### src/rtl/lsu_mem_master_if.sv
// Load/store unit bus bundle: core request/response channel plus the
// data-memory port. The "master" modport is the LSU side, "slave" is the
// core/memory environment side.
interface lsu_mem_master_if;
   logic        i_req_valid;
   logic        o_req_ready;
   logic        i_req_we;
   logic [2:0]  i_req_funct3;
   logic [31:0] i_req_addr;
   logic [31:0] i_req_wdata;
   logic        o_rsp_valid;
   logic [31:0] o_rsp_rdata;
   logic        o_rsp_err;
   logic [31:0] o_mem_addr;
   logic [31:0] o_mem_w_data;
   logic [2:0]  o_mem_fmt;
   logic        o_mem_r_en;
   logic        o_mem_w_en;
   logic [31:0] i_mem_r_data;

   modport master (
      input  i_req_valid, i_req_we, i_req_funct3, i_req_addr, i_req_wdata, i_mem_r_data,
      output o_req_ready, o_rsp_valid, o_rsp_rdata, o_rsp_err,
             o_mem_addr, o_mem_w_data, o_mem_fmt, o_mem_r_en, o_mem_w_en
   );

   modport slave (
      output i_req_valid, i_req_we, i_req_funct3, i_req_addr, i_req_wdata, i_mem_r_data,
      input  o_req_ready, o_rsp_valid, o_rsp_rdata, o_rsp_err,
             o_mem_addr, o_mem_w_data, o_mem_fmt, o_mem_r_en, o_mem_w_en
   );
endinterface

### src/rtl/lsu_mem_master.sv
// RV32I load/store memory master. Accepts one core request at a time,
// performs an aligned access in one cycle or splits a misaligned half/word
// into byte accesses, then returns a one-cycle response with extended data.
module lsu_mem_master #(
   parameter int unsigned SPLIT_MISALIGNED = 1
) (
   input  logic             i_clk,
   input  logic             i_rst_n,
   lsu_mem_master_if.master bus
);

   localparam bit SPLIT_EN = (SPLIT_MISALIGNED != 0);

   typedef enum logic [1:0] {IDLE, ACCESS, SPLIT, RESP} state_t;

   state_t      state_q;
   logic [1:0]  k_q;
   logic        we_q;
   logic [2:0]  funct3_q;
   logic [31:0] addr_q;
   logic [31:0] wdata_q;
   logic [31:0] result_q;
   logic        req_ready_q;
   logic        rsp_valid_q;
   logic [31:0] rsp_rdata_q;
   logic        rsp_err_q;
   logic [31:0] mem_addr_q;
   logic [31:0] mem_w_data_q;
   logic [2:0]  mem_fmt_q;
   logic        mem_r_en_q;
   logic        mem_w_en_q;

   logic        req_fire_d;
   logic        req_bad_d;
   logic        req_misal_d;
   logic [31:0] merged_d;
   logic [31:0] raw_d;
   logic [31:0] ext_d;
   logic [1:0]  k_d;
   logic [1:0]  last_k_d;
   logic [31:0] split_addr_d;
   logic [7:0]  split_wbyte_d;

   assign bus.o_req_ready  = req_ready_q;
   assign bus.o_rsp_valid  = rsp_valid_q;
   assign bus.o_rsp_rdata  = rsp_rdata_q;
   assign bus.o_rsp_err    = rsp_err_q;
   assign bus.o_mem_addr   = mem_addr_q;
   assign bus.o_mem_w_data = mem_w_data_q;
   assign bus.o_mem_fmt    = mem_fmt_q;
   assign bus.o_mem_r_en   = mem_r_en_q;
   assign bus.o_mem_w_en   = mem_w_en_q;

   // Classify the incoming request: illegal width code or misaligned address.
   always_comb begin
      req_fire_d = bus.i_req_valid && req_ready_q;
      if (bus.i_req_we) begin
         req_bad_d = bus.i_req_funct3[2] || (bus.i_req_funct3[1:0] == 2'b11);
      end else begin
         req_bad_d = (bus.i_req_funct3 == 3'b011) || (bus.i_req_funct3[2:1] == 2'b11);
      end
      case (bus.i_req_funct3[1:0])
         2'b01:   req_misal_d = bus.i_req_addr[0];
         2'b10:   req_misal_d = |bus.i_req_addr[1:0];
         default: req_misal_d = 1'b0;
      endcase
   end

   // Byte-merge for split loads, load extension, and next split beat address/data.
   // Sign-extended memory data is re-masked here so BU/HU come out zero-extended.
   always_comb begin
      merged_d = result_q;
      case (k_q)
         2'd0: merged_d[7:0]   = bus.i_mem_r_data[7:0];
         2'd1: merged_d[15:8]  = bus.i_mem_r_data[7:0];
         2'd2: merged_d[23:16] = bus.i_mem_r_data[7:0];
         2'd3: merged_d[31:24] = bus.i_mem_r_data[7:0];
      endcase
      raw_d = (state_q == SPLIT) ? merged_d : bus.i_mem_r_data;
      case (funct3_q)
         3'b000:  ext_d = {{24{raw_d[7]}}, raw_d[7:0]};
         3'b001:  ext_d = {{16{raw_d[15]}}, raw_d[15:0]};
         3'b100:  ext_d = {24'b0, raw_d[7:0]};
         3'b101:  ext_d = {16'b0, raw_d[15:0]};
         default: ext_d = raw_d;
      endcase
      k_d          = k_q + 2'd1;
      last_k_d     = funct3_q[1] ? 2'd3 : 2'd1;
      split_addr_d = addr_q + {30'b0, k_d};
      case (k_d)
         2'd0: split_wbyte_d = wdata_q[7:0];
         2'd1: split_wbyte_d = wdata_q[15:8];
         2'd2: split_wbyte_d = wdata_q[23:16];
         2'd3: split_wbyte_d = wdata_q[31:24];
      endcase
   end

   // Control FSM with registered memory-port and response outputs.
   always_ff @(posedge i_clk or negedge i_rst_n) begin
      if (!i_rst_n) begin
         state_q      <= IDLE;
         k_q          <= '0;
         we_q         <= 1'b0;
         funct3_q     <= '0;
         addr_q       <= '0;
         wdata_q      <= '0;
         result_q     <= '0;
         req_ready_q  <= 1'b0;
         rsp_valid_q  <= 1'b0;
         rsp_rdata_q  <= '0;
         rsp_err_q    <= 1'b0;
         mem_addr_q   <= '0;
         mem_w_data_q <= '0;
         mem_fmt_q    <= '0;
         mem_r_en_q   <= 1'b0;
         mem_w_en_q   <= 1'b0;
      end else begin
         case (state_q)
            IDLE: begin
               if (req_fire_d) begin
                  req_ready_q <= 1'b0;
                  we_q        <= bus.i_req_we;
                  funct3_q    <= bus.i_req_funct3;
                  addr_q      <= bus.i_req_addr;
                  wdata_q     <= bus.i_req_wdata;
                  result_q    <= '0;
                  k_q         <= '0;
                  if (req_bad_d || (req_misal_d && !SPLIT_EN)) begin
                     state_q     <= RESP;
                     rsp_valid_q <= 1'b1;
                     rsp_err_q   <= 1'b1;
                     rsp_rdata_q <= '0;
                  end else begin
                     state_q    <= req_misal_d ? SPLIT : ACCESS;
                     mem_addr_q <= bus.i_req_addr;
                     mem_r_en_q <= !bus.i_req_we;
                     mem_w_en_q <= bus.i_req_we;
                     if (req_misal_d) begin
                        mem_fmt_q    <= 3'b000;
                        mem_w_data_q <= {24'b0, bus.i_req_wdata[7:0]};
                     end else begin
                        mem_fmt_q    <= {1'b0, bus.i_req_funct3[1:0]};
                        mem_w_data_q <= bus.i_req_wdata;
                     end
                  end
               end else begin
                  req_ready_q <= 1'b1;
               end
            end
            ACCESS: begin
               state_q      <= RESP;
               mem_addr_q   <= '0;
               mem_w_data_q <= '0;
               mem_fmt_q    <= '0;
               mem_r_en_q   <= 1'b0;
               mem_w_en_q   <= 1'b0;
               rsp_valid_q  <= 1'b1;
               rsp_err_q    <= 1'b0;
               rsp_rdata_q  <= we_q ? '0 : ext_d;
            end
            SPLIT: begin
               if (!we_q) begin
                  result_q <= merged_d;
               end
               if (k_q == last_k_d) begin
                  state_q      <= RESP;
                  k_q          <= '0;
                  mem_addr_q   <= '0;
                  mem_w_data_q <= '0;
                  mem_fmt_q    <= '0;
                  mem_r_en_q   <= 1'b0;
                  mem_w_en_q   <= 1'b0;
                  rsp_valid_q  <= 1'b1;
                  rsp_err_q    <= 1'b0;
                  rsp_rdata_q  <= we_q ? '0 : ext_d;
               end else begin
                  k_q          <= k_d;
                  mem_addr_q   <= split_addr_d;
                  mem_w_data_q <= {24'b0, split_wbyte_d};
               end
            end
            RESP: begin
               state_q     <= IDLE;
               req_ready_q <= 1'b1;
               rsp_valid_q <= 1'b0;
               rsp_err_q   <= 1'b0;
               rsp_rdata_q <= '0;
            end
            default: state_q <= IDLE;
         endcase
      end
   end

endmodule
### src/flat_wrapper.sv
// flat-port wrapper written by rule: the top's interface ports become plain ports
module lsu_mem_master_flat 
#(
   parameter int unsigned SPLIT_MISALIGNED = 1
)
  (i_clk, i_rst_n, bus_i_req_valid, bus_i_req_we, bus_i_req_funct3, bus_i_req_addr, bus_i_req_wdata, bus_i_mem_r_data, bus_o_req_ready, bus_o_rsp_valid, bus_o_rsp_rdata, bus_o_rsp_err, bus_o_mem_addr, bus_o_mem_w_data, bus_o_mem_fmt, bus_o_mem_r_en, bus_o_mem_w_en);
  lsu_mem_master_if bus_i ();
  input  logic i_clk;
  input  logic i_rst_n;
  input wire logic [$bits(bus_i.i_req_valid)-1:0] bus_i_req_valid;
  input wire logic [$bits(bus_i.i_req_we)-1:0] bus_i_req_we;
  input wire logic [$bits(bus_i.i_req_funct3)-1:0] bus_i_req_funct3;
  input wire logic [$bits(bus_i.i_req_addr)-1:0] bus_i_req_addr;
  input wire logic [$bits(bus_i.i_req_wdata)-1:0] bus_i_req_wdata;
  input wire logic [$bits(bus_i.i_mem_r_data)-1:0] bus_i_mem_r_data;
  output wire logic [$bits(bus_i.o_req_ready)-1:0] bus_o_req_ready;
  output wire logic [$bits(bus_i.o_rsp_valid)-1:0] bus_o_rsp_valid;
  output wire logic [$bits(bus_i.o_rsp_rdata)-1:0] bus_o_rsp_rdata;
  output wire logic [$bits(bus_i.o_rsp_err)-1:0] bus_o_rsp_err;
  output wire logic [$bits(bus_i.o_mem_addr)-1:0] bus_o_mem_addr;
  output wire logic [$bits(bus_i.o_mem_w_data)-1:0] bus_o_mem_w_data;
  output wire logic [$bits(bus_i.o_mem_fmt)-1:0] bus_o_mem_fmt;
  output wire logic [$bits(bus_i.o_mem_r_en)-1:0] bus_o_mem_r_en;
  output wire logic [$bits(bus_i.o_mem_w_en)-1:0] bus_o_mem_w_en;
  assign bus_i.i_req_valid = bus_i_req_valid;
  assign bus_i.i_req_we = bus_i_req_we;
  assign bus_i.i_req_funct3 = bus_i_req_funct3;
  assign bus_i.i_req_addr = bus_i_req_addr;
  assign bus_i.i_req_wdata = bus_i_req_wdata;
  assign bus_i.i_mem_r_data = bus_i_mem_r_data;
  assign bus_o_req_ready = bus_i.o_req_ready;
  assign bus_o_rsp_valid = bus_i.o_rsp_valid;
  assign bus_o_rsp_rdata = bus_i.o_rsp_rdata;
  assign bus_o_rsp_err = bus_i.o_rsp_err;
  assign bus_o_mem_addr = bus_i.o_mem_addr;
  assign bus_o_mem_w_data = bus_i.o_mem_w_data;
  assign bus_o_mem_fmt = bus_i.o_mem_fmt;
  assign bus_o_mem_r_en = bus_i.o_mem_r_en;
  assign bus_o_mem_w_en = bus_i.o_mem_w_en;
  lsu_mem_master #(.SPLIT_MISALIGNED(SPLIT_MISALIGNED)) u_core (.i_clk(i_clk), .i_rst_n(i_rst_n), .bus(bus_i));
endmodule
### config.mk
export PLATFORM = asap7
export DESIGN_NAME = lsu_mem_master_flat
export DESIGN_NICKNAME = d
export VERILOG_FILES = /design/src/rtl/lsu_mem_master_if.sv /design/src/rtl/lsu_mem_master.sv /design/src/flat_wrapper.sv
export SDC_FILE = /design/constraint.sdc
export NUM_CORES = 1
export LEC_CHECK = 0
export BUFFER_PORTS_ARGS = -buffer_cell BUFx2_ASAP7_75t_R
export CORE_ASPECT_RATIO = 0.8
export CORE_MARGIN = 0.75
export CORE_UTILIZATION = 25
export CORNER = BC
export CTS_BUF_LIST = BUFx8_ASAP7_75t_R
export DETAILED_ROUTE_END_ITERATION = 10
export GPL_TIMING_DRIVEN = 0
export SLEW_MARGIN = 25
export SYNTH_ARGS = -nofsm -noshare
export SYNTH_HDL_FRONTEND = slang
export SYNTH_SLANG_ARGS = --single-unit
### constraint.sdc
# times in ps, capacitances in fF
create_clock -name i_clk -period 260 [get_ports i_clk]
set_input_delay 13 -clock i_clk [delete_from_list [all_inputs] [get_ports i_clk]]
set_output_delay 13 -clock i_clk [all_outputs]
set_load 2 [all_outputs]
# Yosys cells after proc, flatten, opt, wreduce, memory -nomap -nowiden

Cells that the tools add are included.

Flip-flop bits (word level): 208
Latch bits: 0
RAM bits: 0
Memory bits (read-only): 0
Input port bits: 103
Output and inout port bits: 104
Logic and storage cells: 115
Memories: 0

Add/subtract/negate cells: 2
Multipliers: 0
Divide/modulo/power cells: 0
Magnitude comparators: 0
Equal/unequal tests: 23
Shifts and indexed selects: 0
Mux-type cells: 54
Bitwise gates (word level): 0
Reduce and logical (&&, ||, !) cells: 20

Operators with widths:

| kind               | number |
|---|---|
| $mux 32            | 13 |
| $pmux 32 s4        | 2 |
| $pmux 32 s3        | 2 |
| $pmux 32 s2        | 1 |
| $mux 8             | 5 |
| $add 32x2->32      | 1 |
| $pmux 8 s4         | 1 |
| $eq 2x2->1 const B | 9 |
| $mux 2             | 8 |
| $mux 1             | 10 |
| $mux 3             | 3 |
| $pmux 1 s3         | 3 |
| $pmux 3 s3         | 1 |
| $reduce_and 3->1   | 3 |
| $eq 2x1->1 const B | 4 |
| $pmux 2 s4         | 1 |
| $eq 3x3->1 const B | 2 |
| $logic_not 2->1    | 3 |
| $ne 2x2->1 const B | 3 |
| $reduce_and 2->1   | 3 |
| $ne 2x1->1 const B | 2 |
| $pmux 1 s2         | 2 |
| $pmux 1 s4         | 1 |
| $pmux 2 s2         | 1 |
| 12 further kinds   | 15 |

# Depth between registers and ports, before layout

Gate-level depths: netlist of the first run.

Depth in word-level cells: 7
Depth in mapped cells: 10

# Least setup slack after synthesis of the first run

Ideal clock, no wire load.

Path kind: register to register
Start: register u_core.addr_q[0]
End: register u_core.mem_addr_q[23], in the netlist u_core.bus.o_mem_addr[23]
Library setup time: 14.9 ps
Arrival time: 228.0 ps
Required time: 245.1 ps
Path slack: 17.1 ps
Stages on the path, launching flop included: 8
Clock period less this slack: 242.9 ps
Cells stage by stage: DFFASRHQNx1 -> AND2x2 -> OR4x1 -> OR3x1 -> BUFx6f -> OR5x1 -> XOR2x2 -> AO221x1

Cells in the longest elaborated chain, start to end: 3

RTL lines:

| element                  | line                  | RTL |
|---|---|---|
| start: declaration       | lsu_mem_master.sv:20  | `logic [31:0] addr_q;` |
| start signal: assignment | lsu_mem_master.sv:124 | `addr_q <= bus.i_req_addr;` |
| $add 32x2->32            | lsu_mem_master.sv:89  | `split_addr_d = addr_q + {30'b0, k_d};` |
| $mux 32                  | lsu_mem_master.sv:165 | `if (k_q == last_k_d) begin` |
| $pmux 32 s3              | lsu_mem_master.sv:118 | `case (state_q)` |
| end signal: assignment   | lsu_mem_master.sv:135 | `mem_addr_q <= bus.i_req_addr;` |
| end signal: assignment   | lsu_mem_master.sv:178 | `mem_addr_q <= split_addr_d;` |
| end: declaration         | lsu_mem_master.sv:27  | `logic [31:0] mem_addr_q;` |

Every way passes these cells.
A chain may end at the register's enable or synchronous reset.

# Final worst setup path of the first run

Start: register u_core.k_q[1]
End: register u_core.mem_addr_q[27], in the netlist u_core.bus.o_mem_addr[27]

Cells in the longest elaborated chain, start to end: 4
Elaborated cells between the ends (all ways): 5
Those cells by class: add/sub (2); eq/ne (1); mux (2)

RTL lines:

| element                  | line                  | RTL |
|---|---|---|
| start: declaration       | lsu_mem_master.sv:17  | `logic [1:0] k_q;` |
| start signal: assignment | lsu_mem_master.sv:177 | `k_q <= k_d;` |
| $add 2x1->2              | lsu_mem_master.sv:87  | `k_d = k_q + 2'd1;` |
| $add 32x2->32            | lsu_mem_master.sv:89  |  |
| $mux 32 *                | lsu_mem_master.sv:165 |  |
| $pmux 32 s3 *            | lsu_mem_master.sv:118 |  |

Every way passes the cells marked *; elsewhere a longest branch is shown, timed or not.

==> run metrics, run 1 <==
core box area=634 um2; cts bufs inserted=26; P_sw=3.17 mW; most used cell, CP=BUFx6f; routed wl M4=582 um; LEAKAGE=106 nW; Die Height=24.2 um; CTS tree=done; Vias=14800; fin area=225 um2; PD cells=34300 mW/mm2; Area Growth Syn to Fin=40.5%; All-Layer GR Usage=8.44%; vias in the first global route=13700; Sw Share=41.0%; dpl cells=1740; Max Fclk=3.91 GHz; Non-Filler Instances=2165; fin util=35.6%; gr ovfl total=0; # diodes=0; first-pass GRT wire length=7.64 mm; Largest stage delay, worst path=42 ps; critical path class=flip-flop to flip-flop; cell taking the most area after synthesis=DFFASRHQNx1; Rows=83; R2R Setup Slk=4 ps; Die X-Extent=29.8 um; vias per cell=6.84; syn_area_per_cell=0.143 um2; critical path, cell by cell=BUFx6f, NOR2x2, OR4x2, OR3x1, BUFx6f, OR4x1, XOR2x2, AO221x1; Clock Path Buffers=3; Fin. Hold Viols=0; Tmin final=256 ps; Synth top area share=48.9%; sequential share of power=28.2%; Seq/Total Area, Yosys=48.9%; DRT Wirelength=5.21 mm; Clock transition at path regs=12 ps; Clock power frac=12.8%; synthesis-stage register bit count=207; Initial Util=25.3%; ranking of synthesized cells by area=DFFASRHQNx1 49%, AO21x1 7.4%, INVx1 5.1%, AO32x1 4.4%, NOR2x1 4.1%; H-tree levels=1; Routed Antenna Nets=0; Worst-Skew Late Latency=64 ps; Startpoint Class=flip-flop; status=finished clean; Syn Std Cell Area=161 um2; Crit Path Max Fanout=10; placed cell areas=191 um2; share of cells above drive strength 1=44.7%; slowest CP cell=DFFASRHQNx1; number of primary I/O pins=207; max_cap viols=0; hold crit path type=primary input to flip-flop; DRT iter0 DRCs=354; Final nets=2045; Slew @ Worst Pin=225 ps; pins over their slew limit=0; largest net degree at the start of global routing=77; Layout Skew=4.20 ps; Root Buffer=BUFx8; Combinational Power Share=59.1%; CP top delay family=simple AND/OR/NAND/NOR gates; # setup viols final=0; DRT Pass-1 Iters=4; Worst EP arrival=306 ps; Yosys warnings=1; routed length on M3=2.55 mm; GPL Wtd Cong=0.566; worst path bufs/invs=2; VDD IR max=10.6 mV; # DRC=0; Gate Count Post-Synth=1119; Rel. slew slack=29.6%; Post-DP HPWL=3.57 mm; synth unique cells=35; I/O Buffers=205; die area=721 um2; CP Capture Type=flip-flop; WL M2=1.88 mm; CP required=310 ps; internal power=4.56 mW; RSZ-0062 raised after global routing=false; clock sink count=207; drt wl/cell=2.41 um; period utilisation layout=98.5%
path summary, 6_finish.rpt:
path / startpoint / end / cells past startpoint
min in group asynchronous: i_rst_n / u_core.bus.o_mem_addr[3] / 6
min reg2reg: u_core.bus.o_rsp_rdata[9] / u_core.bus.o_rsp_rdata[9] / 1
max reg2reg: u_core.k_q[1] / u_core.bus.o_mem_addr[27] / 8
max: u_core.k_q[1] / u_core.bus.o_mem_addr[27] / 8
max in group asynchronous: i_rst_n / u_core.bus.o_mem_fmt[1] / 5
min: bus_i_mem_r_data[15] / u_core.bus.o_rsp_rdata[15] / 6
layout by cell type (no fill, tap or decap), drive strengths merged, types with 7 or more instances in the layout:
cell	Yosys	layout
BUF	82	702
NOR2	77	77
DFFASRHQN	207	207
AND3	18	18
OA211	34	34
OA21	62	62
XNOR2	7	7
INV	187	199
AO221	22	22
OR3	20	20
OAI21	17	17
OR4	21	21
AOI21	15	15
OAI22	32	32
NAND2	38	38
TIEHI	1	207
AND2	19	19
XOR2	14	14
AO21	135	135
AO32	61	61
OA22	7	7
OR2	19	19
synth_stat cells (all sizes together):
library cell,count
DFFASRHQN,207
INV,187
AO21,135
BUF,82
NOR2,77
OA21,62
AO32,61
NAND2,38
OA211,34
OAI22,32
AO221,22
OR4,21
OR3,20
AND2,19
OR2,19
AND3,18
OAI21,17
AOI21,15
XOR2,14
OA22,7
XNOR2,7
OR5,5
AO31,4
AOI22,4
AND4,3
NOR3,3
AND5,2
AOI211,1
NAND3,1
TIEHI,1
TIELO,1
worst reg2reg max path, stage by stage, from the launching register on:
cell	delay (ps)
DFFASRHQNx1	42
BUFx6f	18
NOR2x2	12
OR4x2	42
OR3x1	29
BUFx6f	18
OR4x1	35
XOR2x2	29
AO221x1	17
flip-flops by register name (all words and copies together) (netlist names), 2 cells and up:
register,cells
u_core.bus.o_rsp_rdata,32
u_core.result_q,32
u_core.k_q,2
u_core.funct3_q,3
u_core.bus.o_mem_addr,32
u_core.wdata_q,32
u_core.state_q,2
u_core.addr_q,32
u_core.bus.o_mem_w_data,32
u_core.bus.o_mem_fmt,2
layer usage:
metal  global-route usage [%]  part of all wire, %  vias up
M1                          -                    -     5289
M2                       19.5                   36     8127
M3                       17.6                   49     1180
M4                       2.13                   11      209
M5                       1.77                  3.7        0
M6                          0                    0        0
M7                          0                    0        -
what timing repair did:
item / in CTS / in global routing
pin swaps: 0 / 0
hold buffers: 358 / 21
setup endpoints to repair: 6 / 88
hold endpoints to repair: 338 / 14
setup buffers: 1 / 2
gates resized for setup: 2 / 11
kinds of logic after synthesis:
family          Yosys count  synth area share, %
buf+inv                 269                 8.97
flops                   207                 48.9
other cells               2               0.0545
compound gates          394                 27.1
xor+xnor                 21                 2.10
simple gates            226                 12.9
final cells by class:
cell class              count  area (um2)
well taps                 208        6.07
clock buffers              31        5.42
tie cells                 208        9.10
fillers                  2931         409
plain buffers              82        6.36
clock inverters            12       0.554
multi-input cells         641        67.8
flip-flops and latches    207        78.5
repair buffers            589        43.6
inverters                 187        8.19
power by group through the flow:
stage	Sequential, mW	Clock, mW	Combinational, mW
2_1_floorplan	2.15	0	3.33
3_3_place_gp	2.21	0	4.13
3_5_place_dp	2.20	0	4.16
4_1_cts	2.18	1.00	4.51
5_1_grt	2.21	1.05	4.76
6_report	2.18	0.987	4.57
stage by stage:
stage          hold WS [ps]  setup TNS, ps  total power, mW  setup WS, ps
2_1_floorplan         -3.90              0             5.48          17.1
3_3_place_gp           28.7          -4318             6.34         -53.7
3_5_place_dp           22.5         -0.143             6.36        -0.143
4_1_cts               -15.8              0             7.70          2.07
5_1_grt               0.226              0             8.01         0.462
6_report               3.21              0             7.74          3.92
(Power assumes the default switching activity.)
==> run 2, diff against run 1 <==
clock period = 280 ps   (was 260 ps; I/O delays follow)
==> run 2 against run 1 <==
Count of clock-buffer cells in the layout did not move. Critical path depth decreased by 1. Fmax decreased by 3.9%. Critical path type unchanged. Critical endpoint unchanged.
==> run metrics, run 2 (synthesized netlist as in run 1, its figures left out) <==
Startpoint Class=flip-flop (unchanged); RSZ-0062 raised after global routing=false (unchanged); R2R Setup Slk=14 ps (was 4 ps); I/O Buffers=205 (unchanged); Sw Share=41.1% (was 41.0%); Worst EP arrival=317 ps (was 306 ps); DRT Pass-1 Iters=4 (unchanged); Combinational Power Share=58.8% (was 59.1%); vias in the first global route=13600 (was 13700); Area Growth Syn to Fin=39.8% (was 40.5%); Clock Path Buffers=3 (unchanged); H-tree levels=1 (unchanged); Rows=83 (unchanged); cts hold-fix bufs=358 (unchanged); hold path endpoint=u_core.wdata_q[7] (was u_core.bus.o_rsp_rdata[15]); # setup viols final=0 (unchanged); max_cap viols=0 (unchanged); Clock power frac=12.8% (about the same); vias per cell=6.86 (was 6.84); share of cells above drive strength 1=44.2% (was 44.7%); cts bufs inserted=26 (unchanged); Die Height=24.2 um (unchanged); Non-Filler Instances=2155 (was 2165); critical path class=flip-flop to flip-flop (unchanged); Worst-Skew Late Latency=64 ps (about the same); VDD IR max=9.97 mV (was 10.6 mV); PD cells=31900 mW/mm2 (was 34300 mW/mm2); DRT iter0 DRCs=285 (was 354); # DRC=0 (unchanged); Post-DP HPWL=3.57 mm (unchanged); drt wl/cell=2.40 um (was 2.41 um); first-pass GRT wire length=7.62 mm (was 7.64 mm); dpl cells=1740 (unchanged); gr ovfl total=0 (unchanged); hold depth=5 (was 6); sequential share of power=28.4% (was 28.2%); Initial Util=25.3% (unchanged); Final nets=2035 (was 2045); GPL Wtd Cong=0.566 (unchanged); largest net degree at the start of global routing=77 (unchanged); worst reg2reg path startpoint=u_core.addr_q[0] (was u_core.k_q[1]); CP required=330 ps (was 310 ps); Slew @ Worst Pin=236 ps (was 225 ps); Worst Reg2Reg Path Length in Cells=7 (was 8); # Post-CTS Setup Buffers=0 (was 1); placed cell areas=191 um2 (unchanged); PostCTS Resize Cnt=0 (was 2); Tmin final=266 ps (was 256 ps); core box area=634 um2 (unchanged); routed length on M3=2.53 mm (was 2.55 mm); most frequent cells in the layout=654 x BUFx2, 207 x DFFASRHQNx1, 207 x TIEHIx1 (was 651 x BUFx2, 207 x DFFASRHQNx1, 207 x TIEHIx1); Fin. Hold Viols=0 (unchanged); Die X-Extent=29.8 um (unchanged); routed wl M4=553 um (was 582 um); Crit Path Max Fanout=10 (unchanged); Critical R2R Capture=u_core.bus.o_mem_addr[27] (unchanged); All-Layer GR Usage=8.41% (was 8.44%); fillers=2920 (was 2931); Clock transition at path regs=12 ps (about the same); period utilisation layout=95.2% (was 98.5%); internal power=4.21 mW (was 4.56 mW); pins over their slew limit=0 (unchanged); Vias=14800 (about the same); hold crit path type=primary input to flip-flop (unchanged); Root Buffer=BUFx8 (unchanged); # diodes=0 (unchanged); WL M2=1.92 mm (was 1.88 mm); die area=721 um2 (unchanged); P_sw=2.94 mW (was 3.17 mW); fin area=224 um2 (was 225 um2); Routed Antenna Nets=0 (unchanged); Rel. slew slack=26.2% (was 29.6%); CP Capture Type=flip-flop (unchanged); number of primary I/O pins=207 (unchanged); CTS tree=done (unchanged); status=finished clean (unchanged); DRT Wirelength=5.17 mm (was 5.21 mm); LEAKAGE=105 nW (was 106 nW); clock sink count=207 (unchanged); Max Fclk=3.75 GHz (was 3.91 GHz); hold_sp=bus_i_req_wdata[7] (was bus_i_mem_r_data[15]); most common cell after layout, fill and taps aside=BUFx2 (unchanged); Layout Skew=4.08 ps (was 4.20 ps)
[run 2: routing by layer]
layer	part of all wire [%]	up-vias	GRT usage, %
M1	-	5270	-
M2	37	8142	19.6
M3	49	1176	17.5
M4	11	198	2.02
M5	3.3	2	1.68
M6	0	0	0
M7	0	-	0
[run 2: worst max-delay path by stage]
stage,slack (ps),cells past startpoint,startpoint,endpoint
floorplan,37,7,u_core.addr_q[0],u_core.bus.o_mem_addr[23]
global placement,-35,1,i_rst_n,u_core.bus.o_rsp_rdata[4]
finish,14,7,u_core.addr_q[0],u_core.bus.o_mem_addr[27]
CTS,17,7,u_core.addr_q[0],u_core.bus.o_mem_addr[23]
global route,7,8,u_core.funct3_q[1],u_core.bus.o_rsp_rdata[29]
detailed placement,20,7,u_core.addr_q[0],u_core.bus.o_mem_addr[23]
[run 2: metrics by stage]
stage	setup slack [ps]	hold WS (ps)	power (mW)	util [%]	TNS, ps
after floorplan	37.1	-2.90	5.09	-	0
after global placement	-34.7	29.7	5.89	30.1	-2141
after detailed placement	19.9	23.5	5.91	30.2	0
after CTS	17.3	-14.6	7.13	35.2	0
after global routing	6.92	0.494	7.40	35.4	0
final	13.5	2.61	7.15	35.4	0
[run 2: area by class of cell]
cell class | instances | area [um2] | share of cell area (%)
Multi-Input combinational cell | 641 | 67.6 | 30.1
Clock inverter | 12 | 0.554 | 0.247
Tap cell | 208 | 6.07 | 2.70
Inverter | 187 | 8.19 | 3.65
Timing Repair Buffer | 579 | 42.8 | 19.1
Tie cell | 208 | 9.10 | 4.05
Buffer | 82 | 6.21 | 2.77
Sequential cell | 207 | 78.5 | 35.0
Clock buffer | 31 | 5.42 | 2.42
[run 2: power by group through the flow]
stage / logic, mW / registers [mW] / clock network [mW]
final: 4.20 / 2.03 / 0.919
after global routing: 4.37 / 2.05 / 0.971
after floorplan: 3.09 / 2.00 / 0
after global placement: 3.84 / 2.05 / 0
after detailed placement: 3.86 / 2.05 / 0
after CTS: 4.17 / 2.03 / 0.931
[run 2: critical path, stage by stage (launching register included)]
cell and delay (ps):
DFFASRHQNx1 57, AND2x2 24, OR4x1 41, OR3x1 29, BUFx6f 18, OR4x1 34
XOR2x2 29, AO221x1 17
==> run 3, diff against run 2 <==
CORE_ASPECT_RATIO = default   (was 0.8)
GPL_ROUTABILITY_DRIVEN = 0   (was default)
==> run 3 against run 2 <==
Fmax down 0.37%. Sequential power about the same. Clock power up 2.3%. Core utilization up 0.21 points. Non-clock buffer count up 13. Sequential share of layout area down 0.30 points. Clock skew up 0.39 ps.
==> run metrics, run 3 (synthesized netlist as in run 1, its figures left out) <==
DRT iter0 DRCs=312 (was 285); hold_sp=bus_i_req_wdata[7] (unchanged); DRT Wirelength=5.03 mm (was 5.17 mm); RSZ-0062 raised after global routing=false (unchanged); first-pass GRT wire length=7.48 mm (was 7.62 mm); period utilisation layout=95.5% (was 95.2%); max_cap viols=0 (unchanged); # DRC=0 (unchanged); setup ws final=12.6 ps (was 13.5 ps); Worst Reg2Reg Path Length in Cells=7 (unchanged); fillers=3126 (was 2920); vias in the first global route=13500 (was 13600); P_sw=2.93 mW (was 2.94 mW); largest net degree at the start of global routing=79 (was 77); CP Capture Type=flip-flop (unchanged); clock sink count=207 (unchanged); Rows=93 (was 83); most frequent cells in the layout=667 x BUFx2, 207 x DFFASRHQNx1, 207 x TIEHIx1 (was 654 x BUFx2, 207 x DFFASRHQNx1, 207 x TIEHIx1); Max Fclk=3.74 GHz (was 3.75 GHz); multi-input logic area=67.6 um2 (about the same); All-Layer GR Usage=8.22% (was 8.41%); post-layout power=7.15 mW (about the same); share of cells above drive strength 1=44.7% (was 44.2%); Final nets=2049 (was 2035); Combinational Power Share=58.5% (was 58.8%); cts bufs inserted=27 (was 26); Routed Antenna Nets=0 (unchanged); I/O Buffers=205 (unchanged); internal power=4.22 mW (was 4.21 mW); Clock transition at path regs=12 ps (about the same); worst reg2reg path startpoint=u_core.addr_q[0] (unchanged); pre-CTS setup slack=20.4 ps (was 19.9 ps); Clock Path Buffers=3 (unchanged); Die Height=26.8 um (was 24.2 um); final hold slack=3.41 ps (was 2.61 ps); gr ovfl total=0 (unchanged); CTS tree=done (unchanged); hold depth=5 (unchanged); Crit Path Max Fanout=10 (unchanged); Clock power frac=13.2% (was 12.8%); DRT Pass-1 Iters=4 (unchanged); LEAKAGE=105 nW (about the same); register area=78.5 um2 (unchanged); Startpoint Class=flip-flop (unchanged); hold crit path type=primary input to flip-flop (unchanged); PD cells=31600 mW/mm2 (was 31900 mW/mm2); Area Growth Syn to Fin=41.0% (was 39.8%); VDD IR max=7.53 mV (was 9.97 mV); Worst EP arrival=317 ps (about the same); H-tree levels=1 (unchanged); Slew @ Worst Pin=198 ps (was 236 ps); CP required=329 ps (was 330 ps); Vias=14400 (was 14800); Rel. slew slack=38.0% (was 26.2%); critical path class=flip-flop to flip-flop (unchanged); Tmin final=267 ps (was 266 ps); R2R Setup Slk=13 ps (was 14 ps); status=finished clean (unchanged); most common cell after layout, fill and taps aside=BUFx2 (unchanged); Sw Share=40.9% (was 41.1%); die area=720 um2 (was 721 um2); Worst-Skew Late Latency=66 ps (was 64 ps); hold path endpoint=u_core.bus.o_mem_w_data[7] (was u_core.wdata_q[7]); # diodes=0 (unchanged); Layout Skew=4.46 ps (was 4.08 ps); drt wl/cell=2.29 um (was 2.40 um); pins over their slew limit=0 (unchanged); Root Buffer=BUFx8 (unchanged); Fin Setup TNS=0 ps (unchanged); Die X-Extent=26.8 um (was 29.8 um); Fin. Hold Viols=0 (unchanged); number of primary I/O pins=207 (unchanged); sequential share of power=28.4% (about the same); vias per cell=6.54 (was 6.86); Post-DP HPWL=3.57 mm (about the same); core box area=636 um2 (was 634 um2); fin util=35.6% (was 35.4%); Initial Util=25.2% (was 25.3%); Critical R2R Capture=u_core.bus.o_mem_addr[27] (unchanged); # setup viols final=0 (unchanged)
-- run 3: cell count changes in the layout (fill, tap and decap cells not counted), sizes merged --
cell,previous run,this run
BUF,692,705
INV,199,202
-- run 3: cell type report --
type | count | share of cell area [%]
flip-flops and latches | 207 | 34.7
multi-input cells | 641 | 29.9
repair buffers | 592 | 19.3
tie cells | 208 | 4.02
inverters | 187 | 3.62
well taps | 233 | 3.00
plain buffers | 82 | 2.74
clock buffers | 31 | 2.40
clock inverters | 15 | 0.367
-- run 3: routing by layer --
metal	up-vias	routed length, um	GRT usage (%)
M7	-	0	0
M5	0	140	1.54
M4	160	526	2.25
M3	948	2530	17.6
M6	0	0	0
M2	7957	1830	18.4
M1	5300	-	-
-- run 3: repair_timing --
action                     CTS  global route
hold endpoints to repair   268            15
setup buffers                0             0
hold buffers               363            22
setup endpoints to repair    0             5
gates resized for setup      0             1
-- run 3: power by group through the flow --
stage               Sequential [mW]  Combinational, mW  Clock, mW
finish                         2.03               4.18      0.940
floorplan                      2.00               3.09          0
global placement               2.05               3.83          0
detailed placement             2.05               3.86          0
global route                   2.05               4.37      0.994
CTS                            2.02               4.17      0.956
-- run 3: worst max-delay path by stage --
stage,from,endpoint,depth (start not counted)
5_1_grt,u_core.addr_q[0],u_core.bus.o_mem_addr[27],7
4_1_cts,u_core.state_q[1],u_core.bus.o_mem_w_data[28],9
3_5_place_dp,u_core.addr_q[0],u_core.bus.o_mem_addr[27],7
3_3_place_gp,i_rst_n,u_core.bus.o_mem_addr[12],1
6_report,u_core.addr_q[0],u_core.bus.o_mem_addr[27],7
2_1_floorplan,u_core.addr_q[0],u_core.bus.o_mem_addr[23],7
-- run 3: through the flow --
step           cells  instance area, um2
6_report        2196                 226
5_1_grt         2196                 226
4_1_cts         2174                 225
3_5_place_dp    1765                 192
3_3_place_gp    1763                 191
2_1_floorplan   1325                 170
-- run 3: critical path, cell delays in order, from the launching register on --
cell	delay, ps
DFFASRHQNx1	56
AND2x2	24
OR4x1	41
OR3x1	29
BUFx6f	18
OR4x1	33
XOR2x2	28
AO221x1	18
